==> config.mk <==
export PLATFORM = ihp-sg13g2
export DESIGN_NAME = spp_host_flat
export DESIGN_NICKNAME = d
export VERILOG_FILES = /design/src/rtl/spp_host_pkg.sv /design/src/rtl/spp_host_if.sv /design/src/rtl/spp_phase_timer.sv /design/src/rtl/spp_host.sv /design/src/flat_wrapper.sv
export SDC_FILE = /design/constraint.sdc
export NUM_CORES = 1
export LEC_CHECK = 0
export ABC_AREA = 1
export ABC_CLOCK_PERIOD_IN_PS = 1700
export BUFFER_PORTS_ARGS = -buffer_cell sg13g2_buf_2
export CAP_MARGIN = 10
export CELL_PAD_IN_SITES_DETAIL_PLACEMENT = 0
export CELL_PAD_IN_SITES_GLOBAL_PLACEMENT = 1
export CORE_AREA = 24 24 117 120
export DETAILED_ROUTE_END_ITERATION = 10
export DIE_AREA = 0 0 141 144
export PLACE_DENSITY_LB_ADDON = 0.3
export SKIP_LAST_GASP = 1
export SLEW_MARGIN = 20
export SYNTH_ARGS = -nofsm -noshare
export SYNTH_HDL_FRONTEND = slang
export SYNTH_SLANG_ARGS = --single-unit
==> constraint.sdc <==
create_clock -name clk -period 1.7 [get_ports clk]
set_clock_uncertainty 0.05 [all_clocks]
set_input_delay 0.17 -clock clk [delete_from_list [all_inputs] [get_ports clk]]
set_output_delay 0.17 -clock clk [all_outputs]
set_load 0.1 [all_outputs]
==> src/rtl/spp_host_pkg.sv <==
// spp_host shared types: request op codes, FSM states, timing floors
// and the strobe pattern each state drives.
package spp_host_pkg;

  localparam logic [1:0] OP_SETADDR = 2'd0;
  localparam logic [1:0] OP_WRITE   = 2'd1;
  localparam logic [1:0] OP_READ    = 2'd2;
  localparam logic [1:0] OP_RSVD    = 2'd3;

  localparam int MIN_STROBE_CYC  = 3;
  localparam int MIN_RECOVER_CYC = 5;

  typedef enum logic [3:0] {
    S_IDLE,
    S_ADR_LO,
    S_ADR_HI,
    S_WR_LO,
    S_WR_HI,
    S_RD0_LO,
    S_RD0_HI,
    S_RD1_LO,
    S_RD1_HI,
    S_INC_LO,
    S_INC_HI
  } spp_host_state;

  // {wrextb, rdextb}
  function automatic logic [1:0] strobe_pat(spp_host_state s);
    logic [1:0] p;
    p = 2'b11;
    case (s)
      S_ADR_LO, S_INC_LO: p = 2'b00;
      S_WR_LO:            p = 2'b01;
      S_RD0_LO, S_RD1_LO: p = 2'b10;
      default:            p = 2'b11;
    endcase
    return p;
  endfunction

endpackage

==> src/rtl/spp_host_if.sv <==
// Request/response handshake plus parallel-port bus of spp_host.
// slave = host side, master = requester and board-side target.
interface spp_host_if;
  logic       req_valid;
  logic       req_ready;
  logic [1:0] req_op;
  logic [7:0] req_data;
  logic       rsp_valid;
  logic [7:0] rsp_data;
  logic [7:0] pp_data;
  logic       wrextb;
  logic       rdextb;
  logic [3:0] pp_din;

  modport slave (
    input  req_valid, req_op, req_data, pp_din,
    output req_ready, rsp_valid, rsp_data,
    output pp_data, wrextb, rdextb
  );

  modport master (
    output req_valid, req_op, req_data, pp_din,
    input  req_ready, rsp_valid, rsp_data,
    input  pp_data, wrextb, rdextb
  );
endinterface

==> src/rtl/spp_phase_timer.sv <==
// Loadable down-counter timing one strobe phase; done while at zero.
module spp_phase_timer #(
  parameter int W = 8
) (
  input  logic         clk,
  input  logic         rstb,
  input  logic         load,
  input  logic [W-1:0] val,
  output logic         done
);

  logic [W-1:0] cnt;

  always_ff @(posedge clk or negedge rstb) begin
    if (!rstb) begin
      cnt <= '0;
    end else if (load) begin
      cnt <= val;
    end else if (cnt != '0) begin
      cnt <= cnt - 1'b1;
    end
  end

  assign done = (cnt == '0);

endmodule

==> src/rtl/spp_host.sv <==
// SRAM parallel-port host: byte requests -> wrextb/rdextb strobe phases.
// SPP_HOST_AUTOINC_EN adds a shadow address re-sent +1 after WRITE/READ.
module spp_host
  import spp_host_pkg::*;
#(
  parameter int STROBE_CYC  = 4,
  parameter int RECOVER_CYC = 6
) (
  input logic       clk,
  input logic       rstb,
  spp_host_if.slave bus
);

  localparam int TW = 8;
  localparam int LO_N = (STROBE_CYC < MIN_STROBE_CYC) ?
                        MIN_STROBE_CYC : STROBE_CYC;
  localparam int HI_N = (RECOVER_CYC < MIN_RECOVER_CYC) ?
                        MIN_RECOVER_CYC : RECOVER_CYC;
  localparam logic [TW-1:0] LO_LD = TW'(LO_N - 1);
  localparam logic [TW-1:0] HI_LD = TW'(HI_N - 1);

  spp_host_state st, nxt;
  logic          ld;
  logic [TW-1:0] ld_val;
  logic          done;
  logic          accept;
  logic          cap_lo;
  logic          cap_rsp;
  logic [3:0]    lo_nib;
`ifdef SPP_HOST_AUTOINC_EN
  logic          inc;
  logic [7:0]    shadow;
`endif

  spp_phase_timer #(.W(TW)) u_tmr (
    .clk  (clk),
    .rstb (rstb),
    .load (ld),
    .val  (ld_val),
    .done (done)
  );

  always_comb begin
    nxt     = st;
    ld      = 1'b0;
    ld_val  = LO_LD;
    accept  = 1'b0;
    cap_lo  = 1'b0;
    cap_rsp = 1'b0;
`ifdef SPP_HOST_AUTOINC_EN
    inc     = 1'b0;
`endif
    unique case (st)
      S_IDLE: begin
        if (bus.req_valid) begin
          accept = 1'b1;
          ld     = 1'b1;
          unique case (bus.req_op)
            OP_SETADDR: nxt = S_ADR_LO;
            OP_WRITE:   nxt = S_WR_LO;
            OP_READ:    nxt = S_RD0_LO;
            default: begin
              nxt = S_IDLE;
              ld  = 1'b0;
            end
          endcase
        end
      end
      S_ADR_LO, S_WR_LO, S_RD0_LO,
      S_RD1_LO, S_INC_LO: begin
        if (done) begin
          ld     = 1'b1;
          ld_val = HI_LD;
          unique case (st)
            S_ADR_LO: nxt = S_ADR_HI;
            S_WR_LO:  nxt = S_WR_HI;
            S_RD0_LO: nxt = S_RD0_HI;
            S_RD1_LO: nxt = S_RD1_HI;
            default:  nxt = S_INC_HI;
          endcase
        end
      end
      S_RD0_HI: begin
        if (done) begin
          cap_lo = 1'b1;
          ld     = 1'b1;
          nxt    = S_RD1_LO;
        end
      end
      S_WR_HI, S_RD1_HI: begin
        if (done) begin
          cap_rsp = (st == S_RD1_HI);
`ifdef SPP_HOST_AUTOINC_EN
          inc = 1'b1;
          ld  = 1'b1;
          nxt = S_INC_LO;
`else
          nxt = S_IDLE;
`endif
        end
      end
      S_ADR_HI, S_INC_HI: begin
        if (done) nxt = S_IDLE;
      end
      default: nxt = S_IDLE;
    endcase
  end

  always_ff @(posedge clk or negedge rstb) begin
    if (!rstb) begin
      st            <= S_IDLE;
      bus.wrextb    <= 1'b1;
      bus.rdextb    <= 1'b1;
      bus.req_ready <= 1'b1;
      bus.pp_data   <= '0;
      bus.rsp_valid <= 1'b0;
      bus.rsp_data  <= '0;
      lo_nib        <= '0;
    end else begin
      st            <= nxt;
      {bus.wrextb, bus.rdextb} <= strobe_pat(nxt);
      bus.req_ready <= (nxt == S_IDLE);
      bus.rsp_valid <= cap_rsp;
      if (accept) bus.pp_data <= bus.req_data;
`ifdef SPP_HOST_AUTOINC_EN
      if (inc) bus.pp_data <= shadow + 8'd1;
`endif
      if (cap_lo) lo_nib <= bus.pp_din;
      if (cap_rsp) bus.rsp_data <= {bus.pp_din, lo_nib};
    end
  end

`ifdef SPP_HOST_AUTOINC_EN
  always_ff @(posedge clk or negedge rstb) begin
    if (!rstb) begin
      shadow <= '0;
    end else if (inc) begin
      shadow <= shadow + 8'd1;
    end else if (accept && bus.req_op == OP_SETADDR) begin
      shadow <= bus.req_data;
    end
  end
`endif

endmodule

==> src/flat_wrapper.sv <==
// flat-port wrapper written by rule: the top's interface ports become plain ports
module spp_host_flat import spp_host_pkg::*;
#(
  parameter int STROBE_CYC  = 4,
  parameter int RECOVER_CYC = 6
)
  (clk, rstb, bus_req_valid, bus_req_op, bus_req_data, bus_pp_din, bus_req_ready, bus_rsp_valid, bus_rsp_data, bus_pp_data, bus_wrextb, bus_rdextb);
  spp_host_if bus_i ();
  input logic clk;
  input logic rstb;
  input wire logic [$bits(bus_i.req_valid)-1:0] bus_req_valid;
  input wire logic [$bits(bus_i.req_op)-1:0] bus_req_op;
  input wire logic [$bits(bus_i.req_data)-1:0] bus_req_data;
  input wire logic [$bits(bus_i.pp_din)-1:0] bus_pp_din;
  output wire logic [$bits(bus_i.req_ready)-1:0] bus_req_ready;
  output wire logic [$bits(bus_i.rsp_valid)-1:0] bus_rsp_valid;
  output wire logic [$bits(bus_i.rsp_data)-1:0] bus_rsp_data;
  output wire logic [$bits(bus_i.pp_data)-1:0] bus_pp_data;
  output wire logic [$bits(bus_i.wrextb)-1:0] bus_wrextb;
  output wire logic [$bits(bus_i.rdextb)-1:0] bus_rdextb;
  assign bus_i.req_valid = bus_req_valid;
  assign bus_i.req_op = bus_req_op;
  assign bus_i.req_data = bus_req_data;
  assign bus_i.pp_din = bus_pp_din;
  assign bus_req_ready = bus_i.req_ready;
  assign bus_rsp_valid = bus_i.rsp_valid;
  assign bus_rsp_data = bus_i.rsp_data;
  assign bus_pp_data = bus_i.pp_data;
  assign bus_wrextb = bus_i.wrextb;
  assign bus_rdextb = bus_i.rdextb;
  spp_host #(.STROBE_CYC(STROBE_CYC), .RECOVER_CYC(RECOVER_CYC)) u_core (.clk(clk), .rstb(rstb), .bus(bus_i));
endmodule
### After elaboration in Yosys (flattened, before gate mapping)

Cells that the tools add are included.

| storage, ports and cells | value |
|---|---|
| register bits | 36 |
| output and inout bits | 20 |

| operators by class | value |
|---|---|
| add/sub/neg operators | 1 |
| eq/ne operators | 17 |
| muxes and demuxes | 21 |
| reduce and logical (&&, ||, !) cells | 13 |

Operator list:

| operator | number |
|---|---|
| 4-bit case mux with 4 select lines | 2 |
| 4-bit by 3-bit == test with 1-bit output, second input constant | 6 |
| 8-bit two-way mux | 3 |
| 4-bit == test, second input constant | 4 |
| 4-bit two-way mux | 4 |
| 4-bit by 2-bit == test with 1-bit output, second input constant | 3 |
| 3-bit case mux with 3 select lines | 1 |
| 4-bit by 1-bit == test with 1-bit output, second input constant | 2 |
| 4-bit logical NOT | 2 |
| 8-bit logical NOT | 1 |
| 1-bit two-way mux | 8 |
| 8-bit nonzero test | 1 |
| 8-bit by 1-bit subtractor with 8-bit output, second input constant | 1 |
| 2-bit case mux with 3 select lines | 1 |
| 2-bit OR reduction | 3 |
| 6-bit OR reduction | 1 |
| 5-bit OR reduction | 1 |
| 4-bit OR reduction | 1 |
| 3-bit two-way mux | 1 |
| 3-bit OR reduction | 1 |
| 2-bit by 1-bit == test with 1-bit output, second input constant | 1 |
| 2-bit == test, second input constant | 1 |
| 2-bit logical NOT | 1 |
| 1-bit case mux with 2 select lines | 1 |
| 2-bit nonzero test | 1 |

### Longest topological paths before layout

Gate-level depths: netlist of the first run.

| depth | value |
|---|---|
| depth after elaboration | 7 |
| mapped depth | 11 |

### Cells and area by module

From an unflattened synthesis of the first run, not the netlist that was laid out.

| unflattened totals | value |
|---|---|
| cells, all modules | 188 |
| area, all modules | 3,119.0 um^2 |

Modules (own cells, without submodules):

| module | times used | cells each | area an instance (um^2) | seq. area each (um^2) |
|---|---|---|---|---|
| spp_host | 1 | 126 | 2,297.0 | 1,371.7 |
| spp_phase_timer | 1 | 62 | 821.9 | 391.9 |

### Worst setup path before layout of the first run

No wires, ideal clock.

| timing | value |
|---|---|
| path type | reg2reg |
| from | register u_core.u_tmr.cnt[0] |
| to | register, netlist name u_core.bus.rsp_data[3] |
| arrival time | 1.042 ns |
| required time | 1.526 ns |
| setup slack | 0.484 ns |
| cell stages (with the launch flop) | 10 |
| path buffers | 2 |
| clock period less this slack | 1.216 ns |
| cells stage by stage | dfrbpq_1 nor2_2 nand2_2 nor2_2 nand2_2 nor2_2 nand4_1 buf_2 buf_4 mux2_1 |

| between the ends | value |
|---|---|
| cells in the longest elaborated chain, start to end | 3 |

RTL lines:

| element | RTL line | text |
|---|---|---|
| from (decl) | spp_phase_timer.sv:12 | `logic [W-1:0] cnt;` |
| from (signal assigned) | spp_phase_timer.sv:18 | `cnt <= val;` |
| from (signal assigned) | spp_phase_timer.sv:20 | `cnt <= cnt - 1'b1;` |
| 8-bit logical NOT | spp_phase_timer.sv:24 | `assign done = (cnt == '0);` |
| 1-bit two-way mux | spp_host.sv:91 | `if (done) begin` |
| 1-bit two-way mux | spp_host.sv:53 | `unique case (st)` |

Every way passes these cells.
A chain may end at the register's enable or synchronous reset.

### Worst setup path in the final report of the first run

| timing | value |
|---|---|
| from | register u_core.u_tmr.cnt[0] |
| to | register, netlist name u_core.bus.rsp_data[0] |

| between the ends | value |
|---|---|
| cells in the longest elaborated chain, start to end | 3 |

RTL lines:

| element | RTL line |
|---|---|
| 8-bit logical NOT | spp_phase_timer.sv:24 |
| 1-bit two-way mux | spp_host.sv:91 |
| 1-bit two-way mux | spp_host.sv:53 |

Every way passes these cells.

==> flow_summary.json, run 1 <==
{
  "p_int_uw": 2040,
  "fin_crit_ns": 1.38,
  "synth_compound_area_share_pct": 6.94,
  "slowest_stage": "dfrbpq_1",
  "synth_common_cells": "36 x dfrbpq_1, 24 x inv_1, 22 x nand2_1",
  "clk_pin_slew_ns": 0.04,
  "synth.avg_cell_area_sq_um": 18.0,
  "drv_fanout": 0,
  "critPathArrivalTime_ns": 1.44,
  "grt_pass1_vias": 1263,
  "tightest_slew_ns": 0.221,
  "period_share_pct": 81.0,
  "nWellTaps": 0,
  "reg2reg_from": "u_core.u_tmr.cnt[0]",
  "overflow": 0,
  "dpl.hpwl_um": 3860,
  "fmaxAchievable_mhz": 726,
  "irDropWorstVdd_mv": 6.61,
  "path_class": "reg -> reg",
  "synth.distinct_cells": 25,
  "min_from": "bus_req_data[2]",
  "r2r_end": "u_core.bus.rsp_data[0]",
  "rsz0062_at_grt": "false",
  "synth_area_sq_mm": 0.00295,
  "synthMuxAreaShare_pct": 7.37,
  "holdBufCountCts": 0,
  "hold_viol": 0,
  "seq_area_frac_synth_pct": 59.7,
  "hold_path_end": "u_core.bus.pp_data[2]",
  "synth_comb_area_leader": "simple AND/OR/NAND/NOR gates",
  "dr.pass1.iters": 4,
  "ys_ff_latch": 36,
  "crit_fanout": 8,
  "tns_ns": 0,
  "antenna_left": 0,
  "seqPwrFrac_pct": 51.1,
  "insertion_delay_ns": 0.23,
  "drive_above_1_share_pct": 25.1,
  "postLayoutCellArea_sq_mm": 0.00345,
  "worstPathCellList": "nor2_2 -> nand2_2 -> nor2_2 -> nand2_2 -> nor2_2 -> nand4_1 -> buf_1 -> mux2_1",
  "pwr-share-comb_pct": 36.4,
  "clock_power_share_pct": 12.5,
  "dieHeight_um": 144,
  "synthFlopType": "dfrbpq_1",
  "area.growth.synth_to_final_pct": 16.8,
  "antenna_found_initial": 0,
  "drt-initial-drc-count": 34,
  "cts_made_buffers": 9,
  "gp_congestion": 0.525,
  "drcViolationCount": 0,
  "synth_most_common_cell": "dfrbpq_1",
  "rr_worst_depth": 8,
  "initial_core_util_pct": 35.1,
  "synth_top_cell_by_area": "dfrbpq_1",
  "p_sw_share_pct": 35.3,
  "end_kind": "flop",
  "synth_nets": 181,
  "synth.top_cell.area_share_pct": 59.7,
  "max_cap_viol_count": 0,
  "cts_tree": "done",
  "diodes": 0,
  "setup_viol": 0,
  "report.final.slew_viol_count": 0,
  "grt_max_degree": 9,
  "maxSlewHeadroom_pct": 91.2,
  "synth.top_cells.by_area": "dfrbpq_1 60%, mux2_1 7.4%, nand2_1 5.4%, o21ai_1 4.9%, inv_1 4.4%",
  "fin_total_pwr_uw": 3150,
  "die_w_um": 141,
  "cts-root-buf": "buf_4",
  "dieArea_sq_mm": 0.0203,
  "num_vias": 1184,
  "avgRoutedWirePerCell_um": 22.4,
  "cts_resized": 0,
  "status": "finished clean",
  "cts.sinks": 36,
  "final_util_pct": 41.1,
  "hold_path_depth": 2,
  "leakage_uw": 0.326,
  "crit_top_cell": "nor2_2",
  "ys_warn_count": 1,
  "placed_cell_area_sq_mm": 0.00330,
  "wl_um": 4910,
  "io_buffers": 36,
  "core_area_sq_mm": 0.00840,
  "postCtsSetupRepairBufs": 0,
  "final_nets": 234,
  "ioPinCount": 37,
  "synth_xor_area_share_pct": 1.47,
  "cpPeakStageDelay_ns": 0.21,
  "fillers": 533,
  "required_ns": 1.76,
  "yosys.area_share.simple_pct": 17.5,
  "rows": 24,
  "cts_buffer_depth": 2,
  "grtUsageTotal_pct": 3.54,
  "power_density_mw_per_mm2": 913,
  "hold_class": "in -> reg",
  "viasPerCell": 5.41,
  "grt_pass1_wl_um": 7710,
  "power.switching_uw": 1110,
  "htreeDepth": 3,
  "r2r_slack_ns": 0.32,
  "syn_inst": 164,
  "critical_path.startpoint_type": "flop"
}
[cell type report]
| class | instances | area (sq um) | share of cell area, % |
|---|---|---|---|
| timing repair buffer | 45 | 392 | 11.4 |
| multi-input combinational | 99 | 983 | 28.5 |
| clock buffer | 9 | 131 | 3.79 |
| clock inverter | 4 | 21.8 | 0.631 |
| sequential | 36 | 1760 | 51.1 |
| inverter | 26 | 160 | 4.63 |
[flip-flops by register name, indices dropped and copies added, names as in the netlist]
name and cells:
u_core.bus.req_ready 1, u_core.bus.rdextb 1, u_core.bus.pp_data 8, u_core.lo_nib 4, u_core.bus.rsp_data 8, u_core.u_tmr.cnt 8
u_core.st 4, u_core.bus.rsp_valid 1, u_core.bus.wrextb 1
[critical path, delay by kind of cell, from the launching register on]
kind                   cells  cell delay, ns
and+or+nand+nor            6            0.67
DFF                        1            0.21
muxes                      1            0.15
buffers and inverters      1            0.18
[logic make-up (layout without fill, tap and decap cells)]
family	count (synthesis)	in the layout
AND/OR/NAND/NOR	62	62
flip-flops	36	36
XOR/XNOR	3	3
multiplexers	12	12
AO/OA/AOI/OAI	22	22
buffers and inverters	29	84
[cell usage in the layout, fill, tap and decap left out, drive strengths merged]
cell | Yosys | layout
a21oi | 5 | 5
a221oi | 1 | 1
and2 | 2 | 2
and3 | 1 | 1
buf | 3 | 54
dfrbpq | 36 | 36
inv | 26 | 30
mux2 | 12 | 12
nand2 | 27 | 27
nand2b | 2 | 2
nand3 | 2 | 2
nand3b | 1 | 1
nand4 | 1 | 1
nor2 | 19 | 19
nor2b | 3 | 3
nor3 | 4 | 4
o21ai | 16 | 16
xnor2 | 2 | 2
xor2 | 1 | 1
[power groups by stage]
stage / Combinational, uW / Sequential [uW] / Clock (uW)
2_1_floorplan: 555 / 1990 / 0
3_3_place_gp: 1160 / 1630 / 0
3_5_place_dp: 1150 / 1630 / 0
4_1_cts: 1160 / 1610 / 411
5_1_grt: 1240 / 1640 / 445
6_report: 1150 / 1610 / 395
[per-stage QoR]
stage	hold WS (ns)	cells	worst slack, ns
2_1_floorplan	0.217	164	0.484
3_3_place_gp	0.230	206	0.364
3_5_place_dp	0.234	206	0.305
4_1_cts	0.0776	219	0.306
5_1_grt	0.0645	219	0.160
6_report	0.0878	219	0.323
[per-layer routing]
layer / wire length [um] / up-vias / track usage [%] / part of all wire, %
Metal3: 2660 / 4 / 6.60 / 54
Metal2: 2230 / 522 / 7.61 / 45
Metal4: 11 / 0 / 0 / 0.22
Metal1: - / 658 / - / -
Metal5: 0 / - / 0 / 0
[worst max path at each step]
| stage | startpoint | cells after the start | to |
|---|---|---|---|
| 3_5_place_dp | u_core.u_tmr.cnt[0] | 8 | u_core.bus.rsp_data[0] |
| 2_1_floorplan | u_core.u_tmr.cnt[0] | 9 | u_core.bus.rsp_data[3] |
| 6_report | u_core.u_tmr.cnt[0] | 8 | u_core.bus.rsp_data[0] |
| 5_1_grt | u_core.u_tmr.cnt[0] | 8 | u_core.bus.rsp_data[0] |
| 3_3_place_gp | u_core.u_tmr.cnt[0] | 8 | u_core.bus.rsp_data[0] |
| 4_1_cts | u_core.u_tmr.cnt[0] | 8 | u_core.bus.rsp_data[0] |
No activity file was read; power rests on OpenSTA's default activity.
==> inputs of run 2 (changes only) <==
--- a/config.mk
+++ b/config.mk
@@ -6,7 +6,7 @@
 export NUM_CORES = 1
 export LEC_CHECK = 0
 export ABC_AREA = 1
-export ABC_CLOCK_PERIOD_IN_PS = 1700
+export ABC_CLOCK_PERIOD_IN_PS = 1300
 export BUFFER_PORTS_ARGS = -buffer_cell sg13g2_buf_2
 export CAP_MARGIN = 10
 export CELL_PAD_IN_SITES_DETAIL_PLACEMENT = 0
==> constraint.sdc (replaced) <==
create_clock -name clk -period 1.3 [get_ports clk]
set_clock_uncertainty 0.05 [all_clocks]
set_input_delay 0.13 -clock clk [delete_from_list [all_inputs] [get_ports clk]]
set_output_delay 0.13 -clock clk [all_outputs]
set_load 0.1 [all_outputs]
==> run 2 against run 1 <==
  * Maximum frequency is 16% higher
  * First-iteration DRC count shrank 15%
  * Power increased by 33%
  * Largest power group unchanged
==> flow_summary.json, run 2 (synthesis results as in run 1) <==
{
  "status": "finished clean",
  "required_ns": 1.36,
  "viasPerCell": 5.35,
  "final_util_pct": 42.2,
  "layout_commonest_cell": "buf_2",
  "dieArea_sq_mm": 0.0203,
  "avgRoutedWirePerCell_um": 22.2,
  "ioPinCount": 37,
  "num_vias": 1225,
  "die_w_um": 141,
  "min_from": "bus_req_data[3]",
  "path_class": "reg -> reg",
  "cts_made_buffers": 9,
  "whs_ns": 0.0452,
  "drt-metal2-wl_um": 2330,
  "reg2reg_from": "u_core.u_tmr.cnt[3]",
  "leakage_uw": 0.320,
  "crit_fanout": 3,
  "htreeDepth": 3,
  "dr.pass1.iters": 4,
  "fin_crit_ns": 1.19,
  "rows": 24,
  "final_cell_mix": "40 x buf_2, 35 x dfrbpq_1, 28 x inv_1",
  "hold_class": "in -> reg",
  "placed_cell_area_sq_mm": 0.00334,
  "final_nets": 244,
  "antenna_left": 0,
  "initial_core_util_pct": 35.1,
  "stdcell_count": 229,
  "tightest_slew_ns": 0.234,
  "drt-initial-drc-count": 29,
  "cts-root-buf": "buf_4",
  "critPathArrivalTime_ns": 1.25,
  "power_density_mw_per_mm2": 1180,
  "cts_buffer_depth": 2,
  "slowest_stage": "dfrbpq_1",
  "cts_tree": "done",
  "crit_top_cell": "nor2_1",
  "grt_pass1_wl_um": 7970,
  "clk_pin_slew_ns": 0.04,
  "postLayoutCellArea_sq_mm": 0.00355,
  "setup_viol": 0,
  "io_buffers": 36,
  "hold_viol": 0,
  "fillers": 524,
  "critical_path.startpoint_type": "flop",
  "worstPathCellList": "nor2_2 -> nand2_2 -> nor2_2 -> nand3_1 -> buf_1 -> nor2_1 -> nand2b_1 -> nand2_1 -> nor2_1 -> nor2_1 -> nor2b_2",
  "grtUsageTotal_pct": 3.63,
  "wl_metal3_um": 2730,
  "report.final.slew_viol_count": 0,
  "insertion_delay_ns": 0.22,
  "area.growth.synth_to_final_pct": 20.1,
  "dieHeight_um": 144,
  "nWellTaps": 0,
  "maxSlewHeadroom_pct": 90.7,
  "path_delay_family": "simple AND/OR/NAND/NOR gates",
  "overflow": 0,
  "largestRegisters": "u_core.bus.pp_data: 8 flops, u_core.bus.rsp_data: 8 flops, u_core.u_tmr.cnt: 8 flops",
  "period_share_pct": 91.2,
  "core_area_sq_mm": 0.00840,
  "drv_fanout": 0,
  "diodes": 0,
  "wl_um": 5080,
  "dpl.cell_count": 212,
  "wl_metal4_um": 14,
  "crit_start": "u_core.u_tmr.cnt[3]",
  "cts.sinks": 36,
  "dpl.hpwl_um": 3970,
  "drive_above_1_share_pct": 27.9,
  "antenna_found_initial": 0,
  "grt_pass1_vias": 1327,
  "irDropWorstVdd_mv": 11.2,
  "cpPeakStageDelay_ns": 0.20,
  "drcViolationCount": 0,
  "end_kind": "flop",
  "cp_num_buf_inv": 1,
  "holdBufCountCts": 0,
  "gp_congestion": 0.516,
  "fmaxAchievable_mhz": 843,
  "grt_max_degree": 9,
  "max_cap_viol_count": 0
}
[run 2: changes by cell type in the layout (fill, tap and decap cells not counted), sizes merged]
cell / change
buf: +10
[run 2: metrics by stage]
step | setup WS (ns) | total power (uW) | TNS, ns
finish | 0.114 | 4190 | 0
global route | -0.0193 | 4430 | -0.0312
CTS | 0.0349 | 4180 | 0
detailed placement | 0.0515 | 3660 | 0
global placement | 0.0927 | 3670 | 0
floorplan | 0.0838 | 3330 | 0
[run 2: per-layer routing]
layer	GRT usage [%]	share of wire, %	vias to the layer above
Metal2	7.41	46	547
Metal3	7.10	54	4
Metal5	0	0	-
Metal1	-	-	674
Metal4	0	0.28	0
[run 2: final cells by class]
cell class	instances	area (sq um)	area share (%)
multi-input cells	99	998	28.1
clock buffers	9	131	3.68
flip-flops and latches	36	1770	49.8
clock inverters	4	21.8	0.614
inverters	26	160	4.50
repair buffers	55	472	13.3
[run 2: repair_timing]
action / 4_1_cts / 5_1_grt
setup buffers: 0 / 4
hold endpoints to repair: 0 / 0
endpoints found under the setup margin: 0 / 10
gates resized for setup: 0 / 8
[run 2: worst paths after layout]
check | to | slack (ns) | cells past startpoint
max | u_core.bus.rdextb | 0.11 | 11
min | u_core.bus.pp_data[3] | 0.05 | 2
max reg2reg | u_core.bus.rdextb | 0.11 | 11
min reg2reg | u_core.bus.rsp_data[6] | 0.24 | 2
max in group asynchronous | u_core.u_tmr.cnt[0] | 0.81 | 2
min in group asynchronous | u_core.lo_nib[3] | 0.09 | 1
[run 2: worst reg2reg max path, stage delays in order (launching register included)]
cell,delay (ns)
dfrbpq_1,0.20
nor2_2,0.07
nand2_2,0.05
nor2_2,0.08
nand3_1,0.15
buf_1,0.10
nor2_1,0.07
nand2b_1,0.07
nand2_1,0.04
nor2_1,0.06
nor2_1,0.09
nor2b_2,0.04
[run 2: power by group]
group,switching [uW],internal (uW)
clock network,246,262
logic,1100,473
registers,123,1980
total,1470,2710
==> inputs of run 3 (changes only) <==
--- a/config.mk
+++ b/config.mk
@@ -9,11 +9,9 @@
 export ABC_CLOCK_PERIOD_IN_PS = 1300
 export BUFFER_PORTS_ARGS = -buffer_cell sg13g2_buf_2
 export CAP_MARGIN = 10
-export CELL_PAD_IN_SITES_DETAIL_PLACEMENT = 0
-export CELL_PAD_IN_SITES_GLOBAL_PLACEMENT = 1
-export CORE_AREA = 24 24 117 120
+export CORE_AREA = 24 24 101 141
 export DETAILED_ROUTE_END_ITERATION = 10
-export DIE_AREA = 0 0 141 144
+export DIE_AREA = 0 0 125 165
 export PLACE_DENSITY_LB_ADDON = 0.3
 export SKIP_LAST_GASP = 1
 export SLEW_MARGIN = 20
==> run 3 against run 2 <==
  * Critical endpoint is now u_core.bus.req_ready
  * Clock-buffer cell count did not move
  * Global-route usage decreased by 0.083 points
  * Largest cell class unchanged
  * Utilization fell by 0.66 points
  * Die area grew 1.6%
==> flow_summary.json, run 3 (synthesis results as in run 1) <==
{
  "clk_pin_slew_ns": 0.04,
  "gp_congestion": 0.507,
  "dieHeight_um": 165,
  "layout_commonest_cell": "buf_2",
  "antenna_found_initial": 0,
  "setup_ws_ns": 0.0785,
  "drive_above_1_share_pct": 27.8,
  "core_area_sq_mm": 0.00871,
  "r2r_slack_ns": 0.08,
  "largestRegisters": "u_core.bus.pp_data: 8 flops, u_core.bus.rsp_data: 8 flops, u_core.u_tmr.cnt: 8 flops",
  "cts.sinks": 36,
  "tns_ns": 0,
  "dieArea_sq_mm": 0.0206,
  "required_ns": 1.36,
  "crit_fanout": 4,
  "use_metal4_pct": 0,
  "path_class": "reg -> reg",
  "critical_path.startpoint_type": "flop",
  "drv_fanout": 0,
  "fmaxAchievable_mhz": 819,
  "overflow": 0,
  "drt-initial-drc-count": 69,
  "hold_viol": 0,
  "antenna_left": 0,
  "ff_latch_area_sq_mm": 0.00177,
  "wl_um": 5050,
  "maxSlewHeadroom_pct": 91.0,
  "nWellTaps": 0,
  "insertion_delay_ns": 0.22,
  "irDropWorstVdd_mv": 13.5,
  "drcViolationCount": 0,
  "cts-root-buf": "buf_4",
  "stdcell_count": 237,
  "dpl.hpwl_um": 4070,
  "place_worst_setup_slack_ns": 0.0217,
  "end_kind": "flop",
  "report.final.slew_viol_count": 0,
  "diodes": 0,
  "initial_core_util_pct": 33.9,
  "num_vias": 1232,
  "grt_max_degree": 9,
  "dr.pass1.iters": 2,
  "cts_tree": "done",
  "rsz0062_at_grt": "true",
  "tightest_slew_ns": 0.225,
  "grt_pass1_vias": 1276,
  "final_nets": 252,
  "whs_ns": 0.0466,
  "grt_pass1_wl_um": 7780,
  "htreeDepth": 3,
  "viasPerCell": 5.20,
  "die_w_um": 125,
  "io_buffers": 36,
  "dpl.cell_count": 213,
  "grtUsagemetal3_pct": 4.82,
  "setup_viol": 0,
  "cts_buffer_depth": 2,
  "grtUsageTotal_pct": 3.55,
  "multi_input_area_sq_mm": 0.00101,
  "power_density_mw_per_mm2": 1160,
  "area.growth.synth_to_final_pct": 22.5,
  "holdBufCountCts": 0,
  "hold_class": "in -> reg",
  "fin_crit_ns": 1.22,
  "critPathArrivalTime_ns": 1.28,
  "max_cap_viol_count": 0,
  "cts_made_buffers": 9,
  "rows": 30,
  "fillers": 577,
  "leakage_uw": 0.330,
  "top_usage_layer": "Metal2",
  "metal2_usage_pct": 10.1,
  "ioPinCount": 37,
  "status": "finished clean",
  "avgRoutedWirePerCell_um": 21.3,
  "final_cell_mix": "37 x buf_2, 33 x dfrbpq_1, 28 x inv_1",
  "period_share_pct": 94.0
}
-- run 3: cell count changes in the layout (fill, tap and decap cells not counted), moves of 2 or more --
cell      delta
buf_2        -3
dfrbpq_1     -2
buf_1       +10
nand2_1      -2
nand2_2      +2
dfrbpq_2     +2
-- run 3: worst max-delay path, stage by stage, from the launching register on --
cell      delay (ns)
dfrbpq_2        0.19
nor2_2          0.06
nand2_2         0.07
nor2_2          0.08
nand3_1         0.17
buf_1           0.11
buf_1           0.07
nand2_1         0.04
nand2_2         0.05
nand2_2         0.05
nand2_2         0.07
nor2_2          0.06
nand2_1         0.05
-- run 3: worst paths after layout --
kind                                             start                      to  depth (start not counted)
worst max-delay path               u_core.u_tmr.cnt[0]    u_core.bus.req_ready                         12
worst min-delay path                   bus_req_data[4]   u_core.bus.pp_data[4]                          2
worst max register to register     u_core.u_tmr.cnt[0]    u_core.bus.req_ready                         12
worst min register to register  u_core.bus.rsp_data[5]  u_core.bus.rsp_data[5]                          2
max in group asynchronous                         rstb     u_core.u_tmr.cnt[4]                          2
min in group asynchronous                         rstb        u_core.lo_nib[2]                          1
-- run 3: area by class of cell --
| cell class | instances | area share (%) |
|---|---|---|
| flip-flops and latches | 36 | 48.9 |
| inverters | 26 | 4.41 |
| multi-input cells | 99 | 27.8 |
| clock inverters | 4 | 0.602 |
| repair buffers | 63 | 14.7 |
| clock buffers | 9 | 3.61 |
-- run 3: repair_timing --
action | in CTS | in global routing
endpoints found under the setup margin | 0 | 6
gates resized for setup | 0 | 9
setup buffers | 0 | 11
endpoints found under the hold margin | 0 | 0
-- run 3: power breakdown --
part	total, uW	switching [uW]	internal [uW]
sequential	2100	120	1980
combinational	1600	1120	476
clock	507	245	262
-- run 3: per-stage QoR --
stage          total power (uW)  cell area (sq um)  utilization [%]
6_report                   4210               3620             41.5
5_1_grt                    4430               3620             41.5
4_1_cts                    4180               3510             40.3
3_5_place_dp               3670               3360             38.6
3_3_place_gp               3650               3360             38.6
2_1_floorplan              3330               2950                -
-- run 3: metal layers --
layer,vias to the layer above,routed length [um]
Metal1,699,-
Metal2,524,3100
Metal3,9,1880
Metal4,0,67
Metal5,-,0
